<file path="src/rtl/tow_pkg.sv">
// Shared types and constants for the tug-of-war round controller.
// Holds the FSM state encoding and the LFSR polynomial and seed.
package tow_pkg;

    typedef enum logic [2:0] {
        ST_IDLE,
        ST_WAIT,
        ST_LIT,
        ST_REPORT,
        ST_HOLD
    } state_t;

    localparam int LFSR_W = 8;

    // x^8 + x^6 + x^5 + x^4 + 1 taps the register at bits 7, 5, 4 and 3.
    localparam logic [LFSR_W-1:0] LFSR_TAPS = 8'hB8;
    localparam logic [LFSR_W-1:0] LFSR_SEED = 8'h01;

    function automatic logic [LFSR_W-1:0] lfsr_next(input logic [LFSR_W-1:0] v);
        return {v[LFSR_W-2:0], ^(v & LFSR_TAPS)};
    endfunction

endpackage

</file>
<file path="src/rtl/round_ctl_if.sv">
// Button, timebase and result signals between the game board and round_ctl.
// The master drives buttons and tick; the slave (round_ctl) drives the result.
interface round_ctl_if;
    logic tick;
    logic pbl;
    logic pbr;
    logic winrnd;
    logic right;
    logic tie;
    logic leds_on;

    modport master (output tick, pbl, pbr, input winrnd, right, tie, leds_on);
    modport slave  (input tick, pbl, pbr, output winrnd, right, tie, leds_on);
endinterface

</file>
<file path="src/rtl/pb_sync.sv">
// Two-flop synchroniser for one asynchronous push-button.
module pb_sync (
    input  logic clk,
    input  logic rst,
    input  logic i_async,
    output logic o_sync
);

    logic r_meta;
    logic r_sync;

    // NOTE: non-blocking assignments make both flops sample together, forming a real two-stage chain.
    always_ff @(posedge clk or posedge rst) begin
        if (rst) begin
            r_meta <= 1'b0;
            r_sync <= 1'b0;
        end else begin
            r_meta <= i_async;
            r_sync <= r_meta;
        end
    end

    assign o_sync = r_sync;

endmodule

</file>
<file path="src/rtl/round_ctl.sv">
// Round controller: random lights-off delay, first-push arbitration and the
// registered one-cycle result pulse consumed by the scorer.
module round_ctl
    import tow_pkg::*;
#(
    parameter int CNT_W       = 16,
    parameter int RAND_W      = 8,
    parameter int MIN_WAIT    = 500,
    parameter int LIT_TIMEOUT = 2000
) (
    input  logic        clk,
    input  logic        rst,
    round_ctl_if.slave  io_rnd
);

    if (MIN_WAIT + (1 << RAND_W) - 1 >= (1 << CNT_W)) begin : g_bad_cnt_w
        $error("round_ctl: MIN_WAIT + 2**RAND_W - 1 does not fit in CNT_W bits");
    end
    if (LIT_TIMEOUT >= (1 << CNT_W)) begin : g_bad_timeout
        $error("round_ctl: LIT_TIMEOUT does not fit in CNT_W bits");
    end
    if (RAND_W > LFSR_W) begin : g_bad_rand_w
        $error("round_ctl: RAND_W exceeds the LFSR width");
    end

    localparam logic [CNT_W-1:0] MIN_WAIT_C = CNT_W'(MIN_WAIT);
    localparam logic [CNT_W-1:0] LIT_C      = CNT_W'(LIT_TIMEOUT);
    localparam logic [CNT_W-1:0] ONE_C      = CNT_W'(1);

    logic              w_sl;
    logic              w_sr;
    logic              w_push;
    logic [CNT_W-1:0]  w_rand;

    state_t            r_state;
    logic [CNT_W-1:0]  r_cnt;
    logic [LFSR_W-1:0] r_lfsr;
    logic              r_winrnd;
    logic              r_right;
    logic              r_tie;
    logic              r_leds_on;

    state_t            w_state_n;
    logic [CNT_W-1:0]  w_cnt_n;
    logic              w_winrnd_n;
    logic              w_right_n;
    logic              w_tie_n;
    logic              w_leds_n;

    pb_sync u_sync_l (.clk(clk), .rst(rst), .i_async(io_rnd.pbl), .o_sync(w_sl));
    pb_sync u_sync_r (.clk(clk), .rst(rst), .i_async(io_rnd.pbr), .o_sync(w_sr));

    assign w_push = w_sl | w_sr;
    assign w_rand = CNT_W'(r_lfsr[RAND_W-1:0]);

    always_ff @(posedge clk or posedge rst) begin
        if (rst) begin
            r_state <= ST_IDLE;
            r_cnt   <= '0;
            r_lfsr  <= LFSR_SEED;
        end else begin
            r_state <= w_state_n;
            r_cnt   <= w_cnt_n;
            r_lfsr  <= lfsr_next(r_lfsr);
        end
    end

    // NOTE: every output of this block gets a default first, so no path can infer a latch.
    always_comb begin
        w_state_n = r_state;
        w_cnt_n   = r_cnt;

        // A push is tested before tick so it wins over a simultaneous expiry.
        case (r_state)
            ST_IDLE: begin
                if (!w_push) begin
                    w_cnt_n   = MIN_WAIT_C + w_rand;
                    w_state_n = ST_WAIT;
                end
            end
            ST_WAIT: begin
                if (w_push) begin
                    w_state_n = ST_REPORT;
                end else if (io_rnd.tick) begin
                    if (r_cnt == '0) begin
                        w_cnt_n   = LIT_C;
                        w_state_n = ST_LIT;
                    end else begin
                        w_cnt_n = r_cnt - ONE_C;
                    end
                end
            end
            ST_LIT: begin
                if (w_push) begin
                    w_state_n = ST_REPORT;
                end else if (io_rnd.tick) begin
                    if (r_cnt == '0) begin
                        w_state_n = ST_IDLE;
                    end else begin
                        w_cnt_n = r_cnt - ONE_C;
                    end
                end
            end
            ST_REPORT: w_state_n = ST_HOLD;
            ST_HOLD: begin
                if (!w_push) begin
                    w_state_n = ST_IDLE;
                end
            end
            default: w_state_n = ST_IDLE;
        endcase

        // Outputs are computed from the next state so they can be registered.
        w_winrnd_n = (w_state_n == ST_REPORT);
        w_right_n  = w_winrnd_n & w_sr & ~w_sl;
        w_tie_n    = w_winrnd_n & w_sl & w_sr;
        w_leds_n   = (w_state_n == ST_LIT) | (w_winrnd_n & (r_state == ST_LIT));
    end

    always_ff @(posedge clk or posedge rst) begin
        if (rst) begin
            r_winrnd  <= 1'b0;
            r_right   <= 1'b0;
            r_tie     <= 1'b0;
            r_leds_on <= 1'b0;
        end else begin
            r_winrnd  <= w_winrnd_n;
            r_right   <= w_right_n;
            r_tie     <= w_tie_n;
            r_leds_on <= w_leds_n;
        end
    end

    assign io_rnd.winrnd  = r_winrnd;
    assign io_rnd.right   = r_right;
    assign io_rnd.tie     = r_tie;
    assign io_rnd.leds_on = r_leds_on;

endmodule

</file>
<file path="src/flat_wrapper.sv">
// flat-port wrapper written by rule: the top's interface ports become plain ports
module round_ctl_flat import tow_pkg::*;
#(
    parameter int CNT_W       = 16,
    parameter int RAND_W      = 8,
    parameter int MIN_WAIT    = 500,
    parameter int LIT_TIMEOUT = 2000
)
  (clk, rst, io_rnd_tick, io_rnd_pbl, io_rnd_pbr, io_rnd_winrnd, io_rnd_right, io_rnd_tie, io_rnd_leds_on);
  round_ctl_if io_rnd_i ();
  input  logic clk;
  input  logic rst;
  input wire logic [$bits(io_rnd_i.tick)-1:0] io_rnd_tick;
  input wire logic [$bits(io_rnd_i.pbl)-1:0] io_rnd_pbl;
  input wire logic [$bits(io_rnd_i.pbr)-1:0] io_rnd_pbr;
  output wire logic [$bits(io_rnd_i.winrnd)-1:0] io_rnd_winrnd;
  output wire logic [$bits(io_rnd_i.right)-1:0] io_rnd_right;
  output wire logic [$bits(io_rnd_i.tie)-1:0] io_rnd_tie;
  output wire logic [$bits(io_rnd_i.leds_on)-1:0] io_rnd_leds_on;
  assign io_rnd_i.tick = io_rnd_tick;
  assign io_rnd_i.pbl = io_rnd_pbl;
  assign io_rnd_i.pbr = io_rnd_pbr;
  assign io_rnd_winrnd = io_rnd_i.winrnd;
  assign io_rnd_right = io_rnd_i.right;
  assign io_rnd_tie = io_rnd_i.tie;
  assign io_rnd_leds_on = io_rnd_i.leds_on;
  round_ctl #(.CNT_W(CNT_W), .RAND_W(RAND_W), .MIN_WAIT(MIN_WAIT), .LIT_TIMEOUT(LIT_TIMEOUT)) u_core (.clk(clk), .rst(rst), .io_rnd(io_rnd_i));
endmodule
</file>
<file path="config.mk">
export PLATFORM = asap7
export DESIGN_NAME = round_ctl_flat
export DESIGN_NICKNAME = d
export VERILOG_FILES = /design/src/rtl/tow_pkg.sv /design/src/rtl/round_ctl_if.sv /design/src/rtl/pb_sync.sv /design/src/rtl/round_ctl.sv /design/src/flat_wrapper.sv
export SDC_FILE = /design/constraint.sdc
export NUM_CORES = 1
export LEC_CHECK = 0
export BUFFER_PORTS_ARGS = -buffer_cell BUFx2_ASAP7_75t_R
export CORE_MARGIN = 1.2
export CORE_UTILIZATION = 60
export CORNER = BC
export DETAILED_ROUTE_END_ITERATION = 16
export PLACE_DENSITY = 0.87
export SYNTH_ARGS = -nofsm -noshare
export SYNTH_HDL_FRONTEND = slang
export SYNTH_SLANG_ARGS = --single-unit
</file>
<file path="constraint.sdc">
# times in ps, capacitances in fF
create_clock -name clk -period 330 [get_ports clk]
set_input_delay 49.5 -clock clk [delete_from_list [all_inputs] [get_ports clk]]
set_output_delay 49.5 -clock clk [all_outputs]
set_load 3 [all_outputs]
</file>
==> flow_metrics.env, run 1 <==
export IMPL_p_sw_uw=250
export IMPL_syn_mean_instance_area_um2=0.149
export IMPL_synth_fa_ha_area_share_pct=0.476
export IMPL_path_clk_slew_ps=25
export IMPL_clock_latency_on_the_worst_skew_pair_ps=38
export IMPL_worst_path_stages=5
export IMPL_dpl_cell_area_um2=30.5
export IMPL_synth_top_cell_area_share_pct=48.1
export IMPL_drt_pre_antenna_iters=3
export IMPL_yosysTopAreaCell="DFFASRHQNx1_ASAP7_75t_R"
export IMPL_power_frac_clock_pct=16.1
export IMPL_netlist_top_cells_count="DFFASRHQNx1_ASAP7_75t_R, INVx1_ASAP7_75t_R, AND3x1_ASAP7_75t_R, AO21x1_ASAP7_75t_R, OA21x2_ASAP7_75t_R"
export IMPL_worst_path_buf_inv=0
export IMPL_syn_instance_count=185
export IMPL_fmax_mhz=4050
export IMPL_number_of_hold_buffers_added_after_cts=0
export IMPL_drt_wirelength_per_cell_um=1.52
export IMPL_globalRouteTotalUtil_pct=6.44
export IMPL_worst_setup_path_type="flop to flop"
export IMPL_yosysWarningCount=1
export IMPL_synth_simple_area_share_pct=18.9
export IMPL_ys_top_cells_by_area="DFFASRHQNx1_ASAP7_75t_R, INVx1_ASAP7_75t_R, AND3x1_ASAP7_75t_R"
export IMPL_total_leakage_power_uw=0.0142
export IMPL_drcViolationCount=0
export IMPL_share_seq_of_total_power_pct=37.3
export IMPL_drt_wl_total_um=422
export IMPL_path_cells="AND4x2 -> AND4x1 -> AOI21x1 -> AO32x1 -> AOI211x1"
export IMPL_nets=234
export IMPL_place_port_buffers=8
export IMPL_yosys_cell_count_top_type="DFFASRHQNx1_ASAP7_75t_R"
export IMPL_floorplan_rows=24
export IMPL_final_critical_path_setup_slack_ps=82.9
export IMPL_report_final_slew_viol_count=0
export IMPL_grt_start_max_net_pins=22
export IMPL_grt_pass1_wl_um=717
export IMPL_die_outline_width_um=9.18
export IMPL_number_of_storage_elements_in_the_synthesis_netlist=35
export IMPL_synth_comb_area_leader="compound AO/OA/AOI/OAI gates"
export IMPL_worst_pin_slew_ps=125
export IMPL_setup_repair_after_global_routing_missed_its_margin="false"
export IMPL_finalSetupViolCount=0
export IMPL_layout_drive_gt1_share_pct=25.7
export IMPL_compound_gate_portion_of_the_synthesized_area_pct=20.7
export IMPL_setup_worst_path_start_class="flop"
export IMPL_whs_ps=7.31
export IMPL_post_route_period_util_pct=74.9
export IMPL_synth_seq_area_share_pct=48.1
export IMPL_finalHoldViolations=0
export IMPL_p_comb_share_pct=46.6
export IMPL_tritoncts_num_buffers=5
export IMPL_drtIter0Drc=43
export IMPL_power_internal_uw=342
export IMPL_period_minus_slack_ps=247
export IMPL_setup_worst_path_end_class="flop"
export IMPL_max_slew_margin_pct=61.1
export IMPL_postSynth_asyncResetShare_pct=100
export IMPL_grt_pass1_vias=1566
export IMPL_area_growth_syn_to_layout_pct=13.2
export IMPL_worst_r2r_endpoint="u_core.r_cnt[6]"
export IMPL_totalNegativeSetupSlack_ps=0
export IMPL_route_vias_total=1792
export IMPL_finClkSkew_ps=3.34
export IMPL_io_pin_count=9
export IMPL_grt_overflow=0
export IMPL_cell_at_the_root_of_the_clock_tree="BUFx2_ASAP7_75t_R"
export IMPL_cpPeakStageDelay_ps=56
export IMPL_crit_path_start="u_core.r_cnt[0]"
export IMPL_number_of_diodes=0
export IMPL_initial_utilization_pct=63.6
export IMPL_timing_critical_path_slowest_stage_cell="DFFASRHQNx1_ASAP7_75t_R"
export IMPL_core_area_um2=43.4
export IMPL_run_status="completed"
export IMPL_crit_end="u_core.r_cnt[6]"
export IMPL_globalplace_congestion=0.498
export IMPL_path_delay_family="compound AO/OA/AOI/OAI gates"
export IMPL_clock_path_buffers=2
export IMPL_postCtsResizedCells=0
export IMPL_clkSinkCount=35
export IMPL_post_route_cell_area_um2=31.2
export IMPL_max_cap_viol_count=0
export IMPL_critical_path_reg2reg_startpoint="u_core.r_cnt[0]"
export IMPL_worst_r2r_setup_slack_ps=83
export IMPL_cts_htree_levels=2
export IMPL_ys_types=39
export IMPL_drt_vias_per_instance=6.45
export IMPL_max_vdd_ir_drop_v=0.00501
export IMPL_post_synth_xor_area_fraction_pct=4.65
export IMPL_post_dp_hpwl_um=315
export IMPL_cp_data_arrival_time_ps=272
export IMPL_power_share_switching_pct=42.3
export IMPL_r2r_cells=5
export IMPL_cell_area_after_technology_mapping_um2=27.6
export IMPL_crit_required_ps=355
export IMPL_cts_setup_buffers=0
export IMPL_final_cell_count_no_fill=278
export IMPL_hold_path_class="primary input to flop"
export IMPL_floorplan_die_area_um2=84.3
export IMPL_critPathMaxFanout=16
export IMPL_tritoncts="built"
export IMPL_drtAntennaViolNets=0
export IMPL_powerDensity_nw_per_um2=19000
export IMPL_dp_worst_setup_slack_ps=91.8
export IMPL_synthFlopType="DFFASRHQNx1_ASAP7_75t_R"
export IMPL_dp_cell_count=270
export IMPL_die_y_um=9.18
-- per-stage QoR --
step	total power [uW]	util, %
after global routing	614	71.9
after global placement	497	70.3
after floorplan	483	-
after CTS	593	71.9
final	592	71.9
after detailed placement	499	70.3
-- state kept, by name, indices dropped and copies added, names as in the netlist --
name,cells
u_core.io_rnd.winrnd,1
u_core.u_sync_l.o_sync,1
u_core.r_cnt,16
u_core.u_sync_l.r_meta,1
u_core.r_state,3
u_core.io_rnd.right,1
u_core.u_sync_r.o_sync,1
u_core.io_rnd.tie,1
u_core.r_lfsr,8
u_core.io_rnd.leds_on,1
u_core.u_sync_r.r_meta,1
-- cell usage in the layout, fill, tap and decap left out, types with 3 or more instances in the layout --
cell / n
TIEHIx1_ASAP7_75t_R: 35
BUFx2_ASAP7_75t_R: 14
AND2x2_ASAP7_75t_R: 5
NOR2x1_ASAP7_75t_R: 6
AOI21x1_ASAP7_75t_R: 7
XNOR2x2_ASAP7_75t_R: 5
NAND2x1_ASAP7_75t_R: 8
INVx1_ASAP7_75t_R: 30
AO32x1_ASAP7_75t_R: 5
OA21x2_ASAP7_75t_R: 10
AND4x2_ASAP7_75t_R: 6
AO21x1_ASAP7_75t_R: 13
OR3x1_ASAP7_75t_R: 4
DFFASRHQNx1_ASAP7_75t_R: 35
XOR2x2_ASAP7_75t_R: 3
AND3x1_ASAP7_75t_R: 14
-- cell type report --
| type | count | area [um^2] |
|---|---|---|
| clock inverter | 1 | 0.102 |
| sequential | 35 | 13.3 |
| tap | 48 | 1.40 |
| fill | 206 | 12.2 |
| timing repair buffer | 9 | 0.671 |
| clock buffer | 7 | 0.612 |
| inverter | 30 | 1.31 |
| tie | 35 | 1.53 |
| multi-input combinational | 113 | 12.3 |
-- worst min-delay path by stage --
stage / slack [ps] / to / cells past startpoint / startpoint
after floorplan: 31 / u_core.u_sync_l.o_sync / 1 / u_core.u_sync_l.r_meta
after global placement: 32 / u_core.u_sync_l.o_sync / 1 / u_core.u_sync_l.r_meta
after detailed placement: 32 / u_core.u_sync_l.o_sync / 1 / u_core.u_sync_l.r_meta
after CTS: 7 / u_core.u_sync_l.r_meta / 1 / io_rnd_pbl
after global routing: 6 / u_core.u_sync_l.r_meta / 1 / io_rnd_pbl
final: 7 / u_core.u_sync_l.r_meta / 1 / io_rnd_pbl
-- power groups by stage --
stage / Clock [uW] / Sequential [uW] / Combinational [uW]
2_1_floorplan: 0 / 210 / 273
3_3_place_gp: 0 / 224 / 273
3_5_place_dp: 0 / 225 / 275
4_1_cts: 96.4 / 220 / 276
5_1_grt: 99.9 / 224 / 290
6_report: 95.4 / 221 / 276
-- metal layers --
layer / GRT usage [%] / wire [um] / vias up
M2: 14.6 / 160 / 980
M4: 1.43 / 37 / 8
M1: - / - / 689
M6: 0 / 0 / 0
M3: 13.3 / 215 / 115
M7: 0 / 0 / -
M5: 1.78 / 8 / 0
-- kinds of logic (layout without fill, tap and decap cells) --
| family | Yosys count | count (layout) |
|---|---|---|
| buffers and inverters | 36 | 47 |
| AND/OR/NAND/NOR | 54 | 54 |
| AO/OA/AOI/OAI | 50 | 50 |
| flip-flops | 35 | 35 |
| adder cells (fa/ha/maj) | 1 | 1 |
| XOR/XNOR | 8 | 8 |
| other | 1 | 35 |
Note: power is estimated with default switching activity, not from simulation.
==> inputs of run 2 (changes only) <==
==> constraint.sdc (replaced) <==
# times in ps, capacitances in fF
create_clock -name clk -period 250 [get_ports clk]
set_input_delay 37.5 -clock clk [delete_from_list [all_inputs] [get_ports clk]]
set_output_delay 37.5 -clock clk [all_outputs]
set_load 3 [all_outputs]
==> run 2 against run 1 <==
Compared with the run above:
- flip-flop and latch count unchanged
- setup slack got worse by 63 ps
- critical path type unchanged
- count of clock-buffer cells in the layout decreased by 1
==> flow_metrics.env, run 2 (synthesis results as in run 1) <==
export IMPL_run_status="completed"
export IMPL_number_of_diodes=0
export IMPL_worst_pin_slew_ps=125
export IMPL_number_of_flip_flops_in_the_largest_register=16
export IMPL_nets=240
export IMPL_power_share_switching_pct=42.1
export IMPL_route_vias_total=1810
export IMPL_worst_path_buf_inv=1
export IMPL_drt_vias_per_instance=6.37
export IMPL_grt_overflow=0
export IMPL_crit_required_ps=274
export IMPL_cell_at_the_root_of_the_clock_tree="BUFx2_ASAP7_75t_R"
export IMPL_top_library_cells_by_usage_in_the_layout_fill_and_taps_aside="DFFASRHQNx1_ASAP7_75t_R, TIEHIx1_ASAP7_75t_R, INVx1_ASAP7_75t_R, BUFx2_ASAP7_75t_R, AND3x1_ASAP7_75t_R"
export IMPL_p_sw_uw=336
export IMPL_total_leakage_power_uw=0.0147
export IMPL_crit_path_start="u_core.r_cnt[0]"
export IMPL_globalRouteTotalUtil_pct=6.69
export IMPL_share_seq_of_total_power_pct=35.7
export IMPL_power_frac_clock_pct=15.6
export IMPL_critPathMaxFanout=9
export IMPL_clkSinkCount=35
export IMPL_finalSetupViolCount=0
export IMPL_worst_setup_path_type="flop to flop"
export IMPL_drt_wirelength_per_cell_um=1.51
export IMPL_drt_wl_total_um=428
export IMPL_worstHoldStart="io_rnd_pbr"
export IMPL_timing_critical_path_slowest_stage_cell="DFFASRHQNx1_ASAP7_75t_R"
export IMPL_setup_worst_path_end_class="flop"
export IMPL_globalplace_congestion=0.491
export IMPL_drtAntennaViolNets=0
export IMPL_cp_data_arrival_time_ps=254
export IMPL_powerDensity_nw_per_um2=25100
export IMPL_io_pin_count=9
export IMPL_hold_path_class="primary input to flop"
export IMPL_path_clk_slew_ps=26
export IMPL_core_area_um2=43.4
export IMPL_tritoncts="built"
export IMPL_layout_drive_gt1_share_pct=27.5
export IMPL_floorplan_rows=24
export IMPL_cts_htree_levels=2
export IMPL_drcViolationCount=0
export IMPL_initial_utilization_pct=63.6
export IMPL_cpPeakStageDelay_ps=56
export IMPL_path_cells="AND4x2 -> AND4x1 -> AOI21x1 -> BUFx3 -> AO32x1 -> AOI211x1"
export IMPL_finalHoldViolations=0
export IMPL_max_slew_margin_pct=60.9
export IMPL_reg_largest_list="u_core.r_cnt x16, u_core.r_lfsr x8, u_core.r_state x3"
export IMPL_critical_path_reg2reg_startpoint="u_core.r_cnt[0]"
export IMPL_report_final_slew_viol_count=0
export IMPL_p_comb_share_pct=48.6
export IMPL_drtIter0Drc=68
export IMPL_grt_start_max_net_pins=20
export IMPL_drt_pre_antenna_iters=3
export IMPL_grt_pass1_wl_um=746
export IMPL_power_internal_uw=461
export IMPL_finClkSkew_ps=3.91
export IMPL_die_outline_width_um=9.18
export IMPL_tritoncts_num_buffers=5
export IMPL_post_dp_hpwl_um=324
export IMPL_max_cap_viol_count=0
export IMPL_path_delay_family="simple AND/OR/NAND/NOR gates"
export IMPL_clock_latency_on_the_worst_skew_pair_ps=39
export IMPL_post_route_period_util_pct=91.9
export IMPL_area_growth_syn_to_layout_pct=15.0
export IMPL_die_y_um=9.18
export IMPL_setup_repair_after_global_routing_missed_its_margin="false"
export IMPL_post_layout_total_power_uw=797
export IMPL_place_port_buffers=8
export IMPL_largest_register="u_core.r_cnt"
export IMPL_totalNegativeSetupSlack_ps=0
export IMPL_grt_pass1_vias=1663
export IMPL_fmax_mhz=4350
export IMPL_period_minus_slack_ps=230
export IMPL_floorplan_die_area_um2=84.3
export IMPL_max_vdd_ir_drop_v=0.00552
export IMPL_setup_worst_path_start_class="flop"
export IMPL_clock_path_buffers=2
export IMPL_cts_setup_buffers=0
==> run 2: cell type report <==
type / instances / area (um^2)
multi-input combinational: 113 / 12.3
inverter: 30 / 1.31
tap: 48 / 1.40
sequential: 35 / 13.3
tie: 35 / 1.53
fill: 205 / 11.7
clock inverter: 2 / 0.175
clock buffer: 6 / 0.539
timing repair buffer: 15 / 1.17
==> run 2: final timing paths <==
path                                          end  slack, ps  depth (start not counted)
max                               u_core.r_cnt[6]         20                          6
min                        u_core.u_sync_r.r_meta          7                          2
max reg2reg                       u_core.r_cnt[6]         20                          6
min reg2reg                u_core.u_sync_l.o_sync         32                          1
max in group asynchronous         u_core.r_cnt[8]        163                          3
min in group asynchronous         u_core.r_cnt[7]         26                          2
==> run 2: layer usage <==
layer  global-route usage [%]  part of all wire, %  wire, um  vias up
M7                          0                    0         0        -
M6                          0                    0         0        0
M5                       1.98                  2.1         9        0
M4                       2.14                  9.6        41       10
M3                       13.2                   52       223      106
M2                       15.1                   36       153      993
M1                          -                    -         -      701
==> run 2: power groups by stage <==
stage | Clock [uW] | Sequential, uW | Combinational [uW]
2_1_floorplan | 0 | 277 | 361
3_3_place_gp | 0 | 289 | 381
3_5_place_dp | 0 | 290 | 383
4_1_cts | 126 | 284 | 386
5_1_grt | 132 | 290 | 407
6_report | 125 | 285 | 387
==> run 2: metrics by stage <==
stage | instances | utilization (%) | instance area [um^2] | worst slack (ps) | hold WS (ps)
finish | 284 | 73.1 | 31.7 | 20.1 | 6.93
global route | 284 | 73.1 | 31.7 | 14.5 | 4.38
CTS | 284 | 73.1 | 31.7 | 22.1 | 5.91
detailed placement | 274 | 71.1 | 30.9 | 29.0 | 32.3
global placement | 274 | 71.1 | 30.9 | 32.7 | 31.0
floorplan | 219 | - | 29.1 | 45.7 | 27.5
==> run 2: repair_timing <==
| action | 4_1_cts | 5_1_grt |
|---|---|---|
| gates resized for setup | 0 | 0 |
| hold buffers | 2 | 0 |
| hold endpoints to repair | 2 | 0 |
